$ cat src/rtl/i2c_wb_seq.sv
// Wishbone sequencer for the I2C master core: programs prescaler/enable after reset, then runs single-byte read/write commands.
// Each core access is request, ack and one idle cycle; commands are accepted only while idle (cmd_ready_o), one at a time.
module i2c_wb_seq #(
    parameter logic [15:0] PRESCALE = 16'd99,
    parameter logic [15:0] POLL_MAX = 16'd4095
) (
    input  logic       wb_clk_i,
    input  logic       wb_rst_i,
    input  logic       cmd_valid_i,
    output logic       cmd_ready_o,
    input  logic       cmd_rw_i,
    input  logic [6:0] cmd_addr_i,
    input  logic [7:0] cmd_data_i,
    output logic       rsp_valid_o,
    output logic [1:0] rsp_status_o,
    output logic [7:0] rsp_data_o,
    output logic [2:0] wb_addr_o,
    output logic [7:0] wb_dat_o,
    input  logic [7:0] wb_dat_i,
    output logic       wb_we_o,
    output logic       wb_stb_o,
    output logic       wb_cyc_o,
    input  logic       wb_ack_i
);

    typedef enum logic [3:0] {
        INIT_PL, INIT_PH, INIT_EN, IDLE, ADDR_TX, ADDR_CR, POLL1,
        DATA_TX, DATA_CR, POLL2, RD_RXR, STOP_CR, RESP
    } state_t;

    localparam logic [2:0] REG_PRERLO = 3'd0;
    localparam logic [2:0] REG_PRERHI = 3'd1;
    localparam logic [2:0] REG_CTR    = 3'd2;
    localparam logic [2:0] REG_TXR    = 3'd3;
    localparam logic [2:0] REG_CR     = 3'd4;

    localparam int SR_RXACK = 7;
    localparam int SR_AL    = 5;
    localparam int SR_TIP   = 1;

    localparam logic [1:0] ST_OK      = 2'd0;
    localparam logic [1:0] ST_NACK    = 2'd1;
    localparam logic [1:0] ST_ARB     = 2'd2;
    localparam logic [1:0] ST_TIMEOUT = 2'd3;

    state_t      state;
    logic        rw_q;
    logic [6:0]  addr_q;
    logic [7:0]  data_q;
    logic [15:0] poll_cnt;

    logic [2:0]  acc_addr;
    logic [7:0]  acc_dat;
    logic        acc_we;

    // Register access each busy state performs; IDLE/RESP never reach the issue path.
    always_comb begin
        acc_addr = REG_CR;
        acc_dat  = 8'h00;
        acc_we   = 1'b1;
        case (state)
            INIT_PL: begin acc_addr = REG_PRERLO; acc_dat = PRESCALE[7:0];  end
            INIT_PH: begin acc_addr = REG_PRERHI; acc_dat = PRESCALE[15:8]; end
            INIT_EN: begin acc_addr = REG_CTR;    acc_dat = 8'h80;          end
            ADDR_TX: begin acc_addr = REG_TXR;    acc_dat = {addr_q, rw_q}; end
            ADDR_CR: acc_dat = 8'h90;
            DATA_TX: begin acc_addr = REG_TXR;    acc_dat = data_q;         end
            DATA_CR: acc_dat = rw_q ? 8'h68 : 8'h50;
            POLL1, POLL2: acc_we = 1'b0;
            RD_RXR:  begin acc_addr = REG_TXR;    acc_we = 1'b0;            end
            STOP_CR: acc_dat = 8'h40;
            default: acc_we = 1'b0;
        endcase
    end

    always_ff @(posedge wb_clk_i) begin
        if (wb_rst_i) begin
            state        <= INIT_PL;
            cmd_ready_o  <= 1'b0;
            rsp_valid_o  <= 1'b0;
            rsp_status_o <= ST_OK;
            rsp_data_o   <= 8'h00;
            wb_addr_o    <= 3'd0;
            wb_dat_o     <= 8'h00;
            wb_we_o      <= 1'b0;
            wb_stb_o     <= 1'b0;
            wb_cyc_o     <= 1'b0;
            rw_q         <= 1'b0;
            addr_q       <= 7'd0;
            data_q       <= 8'h00;
            poll_cnt     <= 16'd0;
        end else begin
            rsp_valid_o <= 1'b0;
            case (state)
                IDLE: begin
                    if (cmd_valid_i && cmd_ready_o) begin
                        rw_q         <= cmd_rw_i;
                        addr_q       <= cmd_addr_i;
                        data_q       <= cmd_data_i;
                        cmd_ready_o  <= 1'b0;
                        rsp_status_o <= ST_OK;
                        rsp_data_o   <= 8'h00;
                        state        <= ADDR_TX;
                    end
                end
                RESP: begin
                    cmd_ready_o <= 1'b1;
                    state       <= IDLE;
                end
                default: begin
                    if (!wb_stb_o) begin
                        wb_stb_o  <= 1'b1;
                        wb_cyc_o  <= 1'b1;
                        wb_we_o   <= acc_we;
                        wb_addr_o <= acc_addr;
                        wb_dat_o  <= acc_dat;
                    end else if (wb_ack_i) begin
                        // Dropping stb here and issuing from the next state gives the mandatory idle cycle.
                        wb_stb_o <= 1'b0;
                        wb_cyc_o <= 1'b0;
                        wb_we_o  <= 1'b0;
                        case (state)
                            INIT_PL: state <= INIT_PH;
                            INIT_PH: state <= INIT_EN;
                            INIT_EN: begin
                                state       <= IDLE;
                                cmd_ready_o <= 1'b1;
                            end
                            ADDR_TX: state <= ADDR_CR;
                            ADDR_CR: begin
                                state    <= POLL1;
                                poll_cnt <= 16'd0;
                            end
                            DATA_TX: state <= DATA_CR;
                            DATA_CR: begin
                                state    <= POLL2;
                                poll_cnt <= 16'd0;
                            end
                            POLL1, POLL2: begin
                                if (poll_cnt != POLL_MAX)
                                    poll_cnt <= poll_cnt + 16'd1;
                                if (wb_dat_i[SR_TIP]) begin
                                    if (poll_cnt >= POLL_MAX - 16'd1) begin
                                        rsp_status_o <= ST_TIMEOUT;
                                        state        <= STOP_CR;
                                    end
                                end else if (wb_dat_i[SR_AL]) begin
                                    // Bus is no longer ours, so no STOP is attempted.
                                    rsp_status_o <= ST_ARB;
                                    rsp_valid_o  <= 1'b1;
                                    state        <= RESP;
                                end else if (state == POLL1) begin
                                    if (wb_dat_i[SR_RXACK]) begin
                                        rsp_status_o <= ST_NACK;
                                        state        <= STOP_CR;
                                    end else begin
                                        state <= rw_q ? DATA_CR : DATA_TX;
                                    end
                                end else if (rw_q) begin
                                    state <= RD_RXR;
                                end else begin
                                    if (wb_dat_i[SR_RXACK])
                                        rsp_status_o <= ST_NACK;
                                    rsp_valid_o <= 1'b1;
                                    state       <= RESP;
                                end
                            end
                            RD_RXR: begin
                                rsp_data_o  <= wb_dat_i;
                                rsp_valid_o <= 1'b1;
                                state       <= RESP;
                            end
                            STOP_CR: begin
                                rsp_valid_o <= 1'b1;
                                state       <= RESP;
                            end
                            default: state <= INIT_PL;
                        endcase
                    end
                end
            endcase
        end
    end

endmodule

$ cat config.mk
export PLATFORM = ihp-sg13g2
export DESIGN_NAME = i2c_wb_seq
export DESIGN_NICKNAME = d
export VERILOG_FILES = /design/src/rtl/i2c_wb_seq.sv
export SDC_FILE = /design/constraint.sdc
export NUM_CORES = 1
export LEC_CHECK = 0
export BUFFER_PORTS_ARGS = -buffer_cell sg13g2_buf_2
export CAP_MARGIN = 40
export CORE_MARGIN = 22
export CORE_UTILIZATION = 46
export DETAILED_ROUTE_END_ITERATION = 8
export HOLD_SLACK_MARGIN = 0.05
export PLACE_DENSITY = 0.7
export REMOVE_ABC_BUFFERS = 1
export SLEW_MARGIN = 20
export SYNTH_ARGS = -nofsm -noshare
export SYNTH_HDL_FRONTEND = slang
export SYNTH_SLANG_ARGS = --single-unit
export TNS_END_PERCENT = 100
$ cat constraint.sdc
create_clock -name wb_clk_i -period 1.2 [get_ports wb_clk_i]
set_input_delay 0.3 -clock wb_clk_i [delete_from_list [all_inputs] [get_ports wb_clk_i]]
set_output_delay 0.3 -clock wb_clk_i [all_outputs]
set_load 0.01 [all_outputs]
==> results by group, run 1 <==
Timing
  • Period utilization: 1.033
  • Max-Slew Margin vs Limit: 0.8951
  • Final Skew: 0.007441 ns
  • RSZ-0062 raised after global routing: true
  • Max-slew violation count: 0
  • Final setup fails: 1
  • Final setup TNS: -0.03949 ns
  • Final-report hold violation count: 0
  • Pins over their fanout limit: 1
  • F_max: 806.8 MHz
  • Slew @ Worst Pin: 0.2631 ns
  • Setup ws final: -0.03949 ns
  • Final min period: about 1.2 ns

Pwr
  • Peak supply drop: 8.665 mV
  • Comb pwr share: 0.082
  • Sw frac: 0.1796
  • P per Cell Area: 563.7 nW/um2
  • Pint: approximately 4.0 mW
  • Clk pwr share: 0.330
  • Sequential power share: 0.588
  • Static leakage: 369.6 nW
  • Net Sw Power: between 0.8 and 0.9 mW

Setup path
  • Critical path endpoint category: flop
  • CP most frequent cell: o21ai_1
  • Startpoint types: flop
  • Cell family with most CP delay: compound AO/OA/AOI/OAI gates
  • Setup CP Type: reg -> reg
  • Buf/Inv on CP: 1
  • Critical path required time: 1.40 ns
  • Slowest cell delay on critical path: ~0.22 ns
  • Crit path cell chain: buf_2 > nand2b_1 > o21ai_1 > nand2_2 > a221oi_1 > o21ai_1
  • Worst EP arrival: 1.44 ns
  • Crit-path slowest cell: dfrbpq_2
  • Critical Path Fanout Max: 8

Final layout
  • Final nets: approximately 700
  • Fraction of layout cells with a size suffix above 1: 0.1973
  • Post-route cell area: roughly 8700 um2
  • Ant. Diodes: 0
  • Area grow syn2layout: 29.61%
  • Most frequent cells in the layout: buf_1, buf_2, nand2_1
  • Commonest non-fill, non-tap cell in the layout: buf_1

Die
  • Tapcells: 0
  • Initial core utilization: 0.4765
  • IO Pins: 54
  • Core area: 14120 um2
  • Die height: 164.9 um
  • FP Rows: 31
  • Chip Width: 164.9 um
  • Total Die Area: 27200 um2

Place
  • I/O Buffers: 53
  • Post-place instance area: 8031 um2
  • HPWL after DPL: ~12000 um
  • Routability cong.: 0.5319

Run
  • MaxCap Viol Count: 0

Detailed routing
  • 1st-pass router iterations: 5
  • Final wirelength: 15090 um
  • Final ANT Viol Nets: 0
  • Initial detailed-routing violation count: 268
  • Metal3 wire len: roughly 6800 um
  • DRC viols: 0
  • Via count: 3924
  • Routed Metal2 length: 7440 um
  • Metal4 wire length: 865 um
  • Drt wl/cell: 22.56 um
  • Via/cell ratio: 5.865

Synthesis
  • Syn Std Cell Area: 6728 um2
  • Syn. warnings: 1
  • Synth cell types: 31
  • Register bit total from synthesis: slightly above 60
  • Seq/Total Area, Yosys: 0.4515
  • Mapped Cells: about 460
  • Syn Area/Cell: 14.50 um2

Clock tree
  • H-Tree Level Count: 4
  • Clock slew at reported path FFs: around 0.030 ns
  • Clock root buffer: buf_4
  • CTS tree: built
  • Skew-Pair Late Insertion Delay: roughly 0.34 ns
  • # clock sinks: 62
  • Hold Buf Count CTS: 0
  • Max clock buf depth: 2
  • Total CTS buffers: 17

Global route
  • Antenna violations before repair: 0
  • First-pass GRT wire length: about 24000 um
  • GR Overflow Total: 0
  • Largest net degree at the start of global routing: 17
  • Total GRT Usage: 0.07753
  • Vias in the first global route: 3950

Status
  • Run status: complete, but fails checks
  • Failing checks: max-fanout violations, negative setup slack

Hold path
  • HP Class: in -> reg
==> tightest hold or removal path: cells and delay by family <==
kind / cells / cell delay (ns)
buf+inv: 1 / 0.06
compound gates: 1 / 0.04
simple gates: 1 / 0.03
==> routing by layer <==
metal	track usage	share of wire	vias to the layer above
Metal1	-	-	2032
Metal2	0.1904	0.49	1722
Metal3	0.1258	0.45	166
Metal4	0.001537	0.057	4
Metal5	0	0.00013	-
==> logic make-up (layout without fill, tap and decap cells) <==
family / Yosys count / after routing / share of synthesized area
multiplexers: 3 / 3 / 0.008091
AND/OR/NAND/NOR: 207 / 207 / 0.2721
flip-flops: 62 / 62 / 0.4515
AO/OA/AOI/OAI: 124 / 124 / 0.1833
buffers and inverters: 67 / 211 / 0.08388
other: 1 / 62 / 0.001079
==> flip-flops by register name (all words and copies together) (netlist names) <==
signal	flops
state	4
rsp_status_o	2
cmd_ready_o	1
wb_we_o	1
data_q	8
wb_addr_o	3
rsp_valid_o	1
rw_q	1
wb_stb_o	1
addr_q	7
rsp_data_o	8
wb_cyc_o	1
wb_dat_o	8
poll_cnt	16
==> final cells by class <==
cell class / instances / area, um2
sequential: 62 / 3050
multi-input combinational: 334 / 3226
clock buffer: 17 / 391.9
tie: 62 / 450.0
timing repair buffer: 171 / 1477
clock inverter: 2 / 10.89
inverter: 21 / 114.3
fill: 801 / 5398
==> what timing repair did <==
item	CTS	global route
gates resized for setup	10	30
setup endpoints to repair	36	38
setup buffers	3	16
pin swaps	6	20
==> cell usage after synthesis <==
cell	number	area, um2
a22oi_1	10	108.5
nor2b_1	10	90.72
or3_1	2	25.40
buf_2	13	117.9
nand2b_1	8	72.58
mux2_1	3	54.43
and4_1	5	72.58
tiehi	1	7.258
or2_1	2	18.14
inv_1	21	114.3
and3_2	2	25.40
a21oi_1	59	535.2
a221oi_1	14	203.2
nor4_1	9	97.98
nand4_1	21	228.6
nor3_1	16	145.2
nand3_1	15	136.1
nand2_1	74	537.1
buf_1	30	217.7
and2_1	7	63.50
nor3_2	1	16.33
nor2_2	1	10.89
dfrbpq_1	62	3037
a21o_1	4	50.80
o21ai_1	37	335.7
nor2_1	26	188.7
buf_16	2	90.72
and3_1	3	38.10
buf_8	1	23.59
nand3b_1	4	50.80
nor2b_2	1	12.70
==> worst paths after layout <==
kind / cells after the start / endpoint / startpoint / slack, ns
worst max-delay path: 6 / poll_cnt[5]$_SDFFE_PP0P_ / state[3]$_SDFFE_PP0P_ / -0.04
worst min-delay path: 3 / data_q[0]$_SDFFE_PP0P_ / cmd_data_i[0] / 0.13
worst max register to register: 6 / poll_cnt[5]$_SDFFE_PP0P_ / state[3]$_SDFFE_PP0P_ / -0.04
worst min register to register: 2 / wb_addr_o[1]$_SDFFE_PP0P_ / wb_addr_o[1]$_SDFFE_PP0P_ / 0.29
==> metrics by stage <==
stage | hold WS (ns) | total power, mW | instances | worst slack, ns | util
floorplan | 0.2708 | 3.091 | 479 | -0.5260 | -
global placement | 0.2768 | 3.278 | 632 | -0.04673 | 0.5688
detailed placement | 0.2788 | 3.285 | 632 | -0.06310 | 0.5688
CTS | 0.1093 | 4.917 | 654 | -0.005047 | 0.6007
global route | 0.09629 | 5.073 | 669 | -0.08362 | 0.6177
finish | 0.1308 | 4.915 | 669 | -0.03949 | 0.6177
==> power by group through the flow <==
| stage | clock network, mW | registers, mW | logic, mW |
|---|---|---|---|
| after detailed placement | 0 | 2.91 | 0.372 |
| after floorplan | 0 | 2.93 | 0.163 |
| after CTS | 1.65 | 2.89 | 0.377 |
| after global placement | 0 | 2.91 | 0.366 |
| final | 1.62 | 2.89 | 0.403 |
| after global routing | 1.74 | 2.89 | 0.444 |
Note: power is estimated with default switching activity, not from simulation.
==> run 2: changes to the inputs <==
--- a/config.mk
+++ b/config.mk
@@ -5,13 +5,14 @@
 export SDC_FILE = /design/constraint.sdc
 export NUM_CORES = 1
 export LEC_CHECK = 0
-export BUFFER_PORTS_ARGS = -buffer_cell sg13g2_buf_2
+export ABC_AREA = 1
 export CAP_MARGIN = 40
 export CORE_MARGIN = 22
 export CORE_UTILIZATION = 46
 export DETAILED_ROUTE_END_ITERATION = 8
+export DONT_BUFFER_PORTS = 1
 export HOLD_SLACK_MARGIN = 0.05
-export PLACE_DENSITY = 0.7
+export PLACE_DENSITY = 0.65
 export REMOVE_ABC_BUFFERS = 1
 export SLEW_MARGIN = 20
 export SYNTH_ARGS = -nofsm -noshare
==> results by group, run 2 <==
Status
  • Run status: complete, but fails checks
  • Failing checks: max-fanout violations, negative setup slack

Run
  • MaxCap Viol Count: 0

Synthesis
  • Synth cell types: 26
  • Register bit total from synthesis: 62
  • Synth top area cells: dfrbpq_1, a21oi_1, nand2_1
  • Top-count cell post-synth: nand2_1
  • Syn Area/Cell: 14.17 um2
  • Post-synthesis mux area share: 0
  • XOR/XNOR Fraction of Synth Area: 0
  • Syn. warnings: 1
  • Seq/Total Area, Yosys: 0.5009
  • Synth area leader: dfrbpq_1
  • Main combinational cell family by area after synthesis: simple AND/OR/NAND/NOR gates
  • Primary FF master, synth: dfrbpq_1
  • Syn Std Cell Area: 6064 um2
  • Area share of the largest cell type after synthesis: 0.5009
  • Compound-cell area share of the yosys netlist: 0.1646
  • Most frequent cells after synthesis: nand2_1, dfrbpq_1, nor2_1, a21oi_1, inv_1
  • Mapped Cells: about 430
  • Post-synthesis simple-gate area fraction: 0.2666

Die
  • Initial core utilization: 0.4661
  • Chip Width: 158.8 um
  • Core area: 13010 um2
  • IO Pins: 54
  • Total Die Area: 25220 um2
  • Die height: 158.8 um
  • Tapcells: 0
  • FP Rows: 30

Pwr
  • Peak supply drop: 16.69 mV
  • P per Cell Area: 650.2 nW/um2
  • Total power: around 5 mW
  • Static leakage: roughly 370 nW

Global route
  • Antenna violations before repair: 0
  • GR Overflow Total: 0
  • First-pass GRT wire length: 19020 um
  • Total GRT Usage: 0.06658
  • Vias in the first global route: 3067
  • Largest net degree at the start of global routing: 17

Final layout
  • Most frequent cells in the layout: tiehi, dfrbpq_1, a21oi_1
  • Largest register FFs: 16
  • Commonest non-fill, non-tap cell in the layout: tiehi
  • Area grow syn2layout: 27.11%
  • Utilization after layout: 0.5925
  • Final nets: 600
  • Ant. Diodes: 0
  • Top reg by flops: poll_cnt
  • Fraction of layout cells with a size suffix above 1: 0.1976

Clock tree
  • # clock sinks: 62
  • Total CTS buffers: 17
  • Skew-Pair Late Insertion Delay: 0.34 ns
  • Clock root buffer: buf_4
  • Clock slew at reported path FFs: approximately 0.030 ns
  • H-Tree Level Count: 4
  • Max clock buf depth: 2
  • CTS tree: built

Timing
  • Final Skew: roughly 0.0087 ns
  • Max-slew violation count: 0
  • Hold slack: 0.06898 ns
  • Period utilization: 1.006
  • Slew @ Worst Pin: ~0.19 ns
  • Final min period: roughly 1.2 ns
  • Final setup fails: 3
  • RSZ-0062 raised after global routing: true
  • Pins over their fanout limit: 1
  • Final setup TNS: -0.01126 ns
  • Max-Slew Margin vs Limit: 0.9236
  • Final-report hold violation count: 0
  • F_max: 828.7 MHz
  • Setup ws final: -0.006653 ns

Setup path
  • Critical path required time: approximately 1.4 ns
  • Worst EP arrival: around 1.4 ns
  • Setup CP Type: reg -> reg
  • Critical path endpoint category: flop
  • Startpoint types: flop
  • Critical Path Fanout Max: 7

Detailed routing
  • Final ANT Viol Nets: 0
  • Routed Metal2 length: between 6000 and 7000 um
  • Via count: 3122
  • DRC viols: 0
  • Drt wl/cell: between 20 and 25 um
  • 1st-pass router iterations: 4
  • Metal4 wire length: 578 um
  • Final wirelength: about 12000 um
  • Initial detailed-routing violation count: 178
  • Metal3 wire len: between 5000 and 6000 um
  • Via/cell ratio: roughly 5.5

Place
  • Routability cong.: 0.5150
  • I/O Buffers: 0
  • HPWL after DPL: 9496 um

Hold path
  • HP Class: in -> reg
-- run 2: cell types whose count changed in the layout (fill, tap and decap cells not counted), moves of 6 or more --
cell | previous run | this run
nand2_1 | 72 | 51
nand4_1 | 21 | 1
nor4_1 | 6 | 0
nor2_1 | 23 | 48
buf_1 | 88 | 50
a22oi_1 | 10 | 4
buf_2 | 74 | 12
nor2_2 | 4 | 21
inv_2 | 0 | 6
a221oi_1 | 14 | 5
inv_1 | 23 | 45
nand2_2 | 2 | 29
-- run 2: metal layers --
layer / share of wire / GRT usage / vias up
Metal4: 0.047 / 0.001254 / 0
Metal1: - / - / 1678
Metal3: 0.41 / 0.1005 / 90
Metal5: 0 / 0 / -
Metal2: 0.54 / 0.1736 / 1354
-- run 2: area by class of cell --
type	count	area, um2
clock inverters	2	10.89
flip-flops and latches	62	3046
fillers	727	5302
inverters	51	299.4
tie cells	62	450.0
repair buffers	76	754.8
multi-input cells	302	2754
clock buffers	17	391.9
-- run 2: path summary, 6_finish.rpt --
kind,depth (start not counted),slack [ns],startpoint,endpoint
setup / recovery,12,-0.007,state[1]$_SDFFE_PP0P_,poll_cnt[9]$_SDFFE_PP0P_
setup reg to reg,12,-0.007,state[1]$_SDFFE_PP0P_,poll_cnt[9]$_SDFFE_PP0P_
hold reg to reg,2,0.29,addr_q[2]$_SDFFE_PP0P_,addr_q[2]$_SDFFE_PP0P_
hold / removal,2,0.07,cmd_addr_i[5],addr_q[5]$_SDFFE_PP0P_
-- run 2: cell families after synthesis --
kind of cell / Yosys count
AND/OR/NAND/NOR: 197
AO/OA/AOI/OAI: 105
buffers and inverters: 63
flip-flops: 62
other: 1
-- run 2: critical path, stage by stage (launching register included) --
cell	delay, ns
dfrbpq_2	0.22
nor2_2	0.11
inv_2	0.05
nor2_2	0.08
nor2_2	0.07
nand2_2	0.04
nand2_2	0.06
nor2_2	0.13
buf_8	0.12
nand2_2	0.06
nor2b_2	0.06
nor2_1	0.04
nor2_1	0.05
-- run 2: per-stage QoR --
step / area, um2 / std cells / setup slack, ns
6_report: 7708 / 572 / -0.006653
5_1_grt: 7708 / 572 / -0.1031
4_1_cts: 7356 / 556 / -0.0001302
3_5_place_dp: 6907 / 536 / -0.03553
3_3_place_gp: 6907 / 536 / -0.02118
2_1_floorplan: 6394 / 477 / -0.3391
-- run 2: power breakdown --
part / switching, mW / internal, mW
clock: 0.587 / 1.01
sequential: 0.0591 / 2.90
combinational: 0.285 / 0.173
-- run 2: timing repair --
action	4_1_cts	5_1_grt
endpoints found under the setup margin	29	54
gates resized for setup	9	49
setup buffers	0	14
hold buffers	1	3
pin swaps	2	21
cloned	0	0
endpoints found under the hold margin	11	3
==> run 3: changes to the inputs <==
--- a/config.mk
+++ b/config.mk
@@ -7,12 +7,12 @@
 export LEC_CHECK = 0
 export ABC_AREA = 1
 export CAP_MARGIN = 40
+export CORE_ASPECT_RATIO = 0.6
 export CORE_MARGIN = 22
 export CORE_UTILIZATION = 46
 export DETAILED_ROUTE_END_ITERATION = 8
 export DONT_BUFFER_PORTS = 1
 export HOLD_SLACK_MARGIN = 0.05
-export PLACE_DENSITY = 0.65
 export REMOVE_ABC_BUFFERS = 1
 export SLEW_MARGIN = 20
 export SYNTH_ARGS = -nofsm -noshare
==> constraint.sdc (replaced) <==
create_clock -name wb_clk_i -period 1.5 [get_ports wb_clk_i]
set_input_delay 0.375 -clock wb_clk_i [delete_from_list [all_inputs] [get_ports wb_clk_i]]
set_output_delay 0.375 -clock wb_clk_i [all_outputs]
set_load 0.01 [all_outputs]
==> results by group, run 3 (synthesis gave the netlist of run 2 again) <==
Detailed routing
  • Drt wl/cell: 23.71 um
  • Initial detailed-routing violation count: 90
  • 1st-pass router iterations: 4
  • Via/cell ratio: 5.529
  • DRC viols: 0
  • Via count: 2886
  • Final wirelength: 12380 um
  • Final ANT Viol Nets: 0

Global route
  • First-pass GRT wire length: 19320 um
  • Metal3 Track Usage GR: 0.1293
  • Antenna violations before repair: 0
  • Vias in the first global route: 3076
  • GR Overflow Total: 0
  • Top Usage Layer GRT: Metal2
  • Largest net degree at the start of global routing: 17
  • Global Route Metal4 Usage: 0
  • Metal2 Use GR: 0.1412
  • Total GRT Usage: 0.06745

Timing
  • Period utilization: 0.9391
  • Final setup fails: 0
  • RSZ-0062 raised after global routing: false
  • Slew @ Worst Pin: 0.2800 ns
  • Max-slew violation count: 0
  • Setup ws final: 0.09139 ns
  • Max-Slew Margin vs Limit: 0.8883
  • Pins over their fanout limit: 1
  • Final min period: 1.409 ns
  • F_max: 709.9 MHz
  • Final-report hold violation count: 0
  • Final Skew: 0.002805 ns

Clock tree
  • H-Tree Level Count: 4
  • Clock root buffer: buf_8
  • Skew-Pair Late Insertion Delay: 0.29 ns
  • Total CTS buffers: 17
  • # clock sinks: 62
  • Setup bufs post-CTS: 0
  • CTS tree: built
  • Clock slew at reported path FFs: 0.03 ns
  • Max clock buf depth: 2

Setup path
  • Setup CP Type: reg -> reg
  • Worst EP arrival: 1.55 ns
  • Critical Path Fanout Max: 8
  • Startpoint types: flop
  • Critical path endpoint category: flop
  • Critical path required time: 1.64 ns

Die
  • Tapcells: 0
  • Chip Width: about 190 um
  • Total Die Area: 25550 um2
  • IO Pins: 54
  • Initial core utilization: 0.4718
  • Die height: about 130 um
  • FP Rows: 23
  • Core area: 12850 um2

Final layout
  • FF/Latch Area: ~3000 um2
  • Final nets: 550
  • Ant. Diodes: 0
  • Most frequent cells in the layout: nand2_1, tiehi, dfrbpq_1
  • Area grow syn2layout: 21.57%
  • Commonest non-fill, non-tap cell in the layout: nand2_1
  • Non-filler cells, final: 522
  • Largest register FFs: 16
  • Multi-input logic area: 2615 um2
  • FILL cells: 724
  • Top reg by flops: poll_cnt
  • Fraction of layout cells with a size suffix above 1: 0.1034

Pwr
  • P per Cell Area: about 660 nW/um2
  • Total power: a little under 5 mW
  • Peak supply drop: 7.159 mV
  • Static leakage: 378.7 nW

Place
  • Routability cong.: 0.5157
  • Dpl cells: 503
  • HPWL after DPL: 9856 um
  • I/O Buffers: 0
  • DP Worst Slack: around 0.11 ns

Run
  • MaxCap Viol Count: 0

Hold path
  • HP Class: in -> reg

Status
  • Failing checks: max-fanout violations
  • Run status: complete, but fails checks
## run 3: cell types whose count changed in the layout (fill, tap and decap cells not counted), sizes merged
cell         previous run  this run
buf                    89        43
dlygate4sd3             4         0
## run 3: layout make-up
type	instances	share of cell area
Timing Repair Buffer	26	0.02929
Clock buffer	17	0.1016
Sequential cell	62	0.4123
Clock inverter	2	0.001477
Inverter	51	0.03963
Multi-Input combinational cell	302	0.3547
Tie cell	62	0.06104
## run 3: worst paths after layout
check | start | to | slack (ns) | depth (start not counted)
hold / removal | wb_rst_i | rsp_data_o[1]$_SDFFE_PP0P_ | 0.14 | 1
hold reg to reg | addr_q[2]$_SDFFE_PP0P_ | addr_q[2]$_SDFFE_PP0P_ | 0.29 | 2
setup / recovery | state[1]$_SDFFE_PP0P_ | poll_cnt[8]$_SDFFE_PP0P_ | 0.09 | 10
setup reg to reg | state[1]$_SDFFE_PP0P_ | poll_cnt[8]$_SDFFE_PP0P_ | 0.09 | 10
## run 3: critical path, stage by stage (launching register included)
cell	delay, ns
dfrbpq_1	0.27
inv_2	0.09
nor2_1	0.11
nand2_1	0.11
nand2_2	0.07
nand2_1	0.09
nor2_2	0.07
nor2_2	0.10
nand2_2	0.06
nand2_2	0.12
nor3_1	0.16
## run 3: layer usage
metal	share of wire	wire length (um)
Metal2	0.46	5649
Metal3	0.53	6609
Metal4	0.0097	120
Metal5	0	0
## run 3: power breakdown
group / internal, mW / switching [mW] / total [mW]
registers: 2.32 / 0.0491 / 2.37
logic: 0.0871 / 0.200 / 0.287
clock network: 1.60 / 0.595 / 2.19
total: 4.00 / 0.844 / 4.85
## run 3: timing repair
item,CTS,global route
hold buffers,0,0
resized for setup,0,1
setup endpoints to repair,0,2
## run 3: stage by stage
stage	utilization	hold slack [ns]	setup TNS (ns)	cell area [um2]
after floorplan	-	0.2675	-0.2445	6394
after global placement	0.5143	0.2809	0	6610
after detailed placement	0.5143	0.2884	0	6610
after CTS	0.5734	0.1281	0	7370
after global routing	0.5735	0.1269	0	7372
final	0.5735	0.1390	0	7372
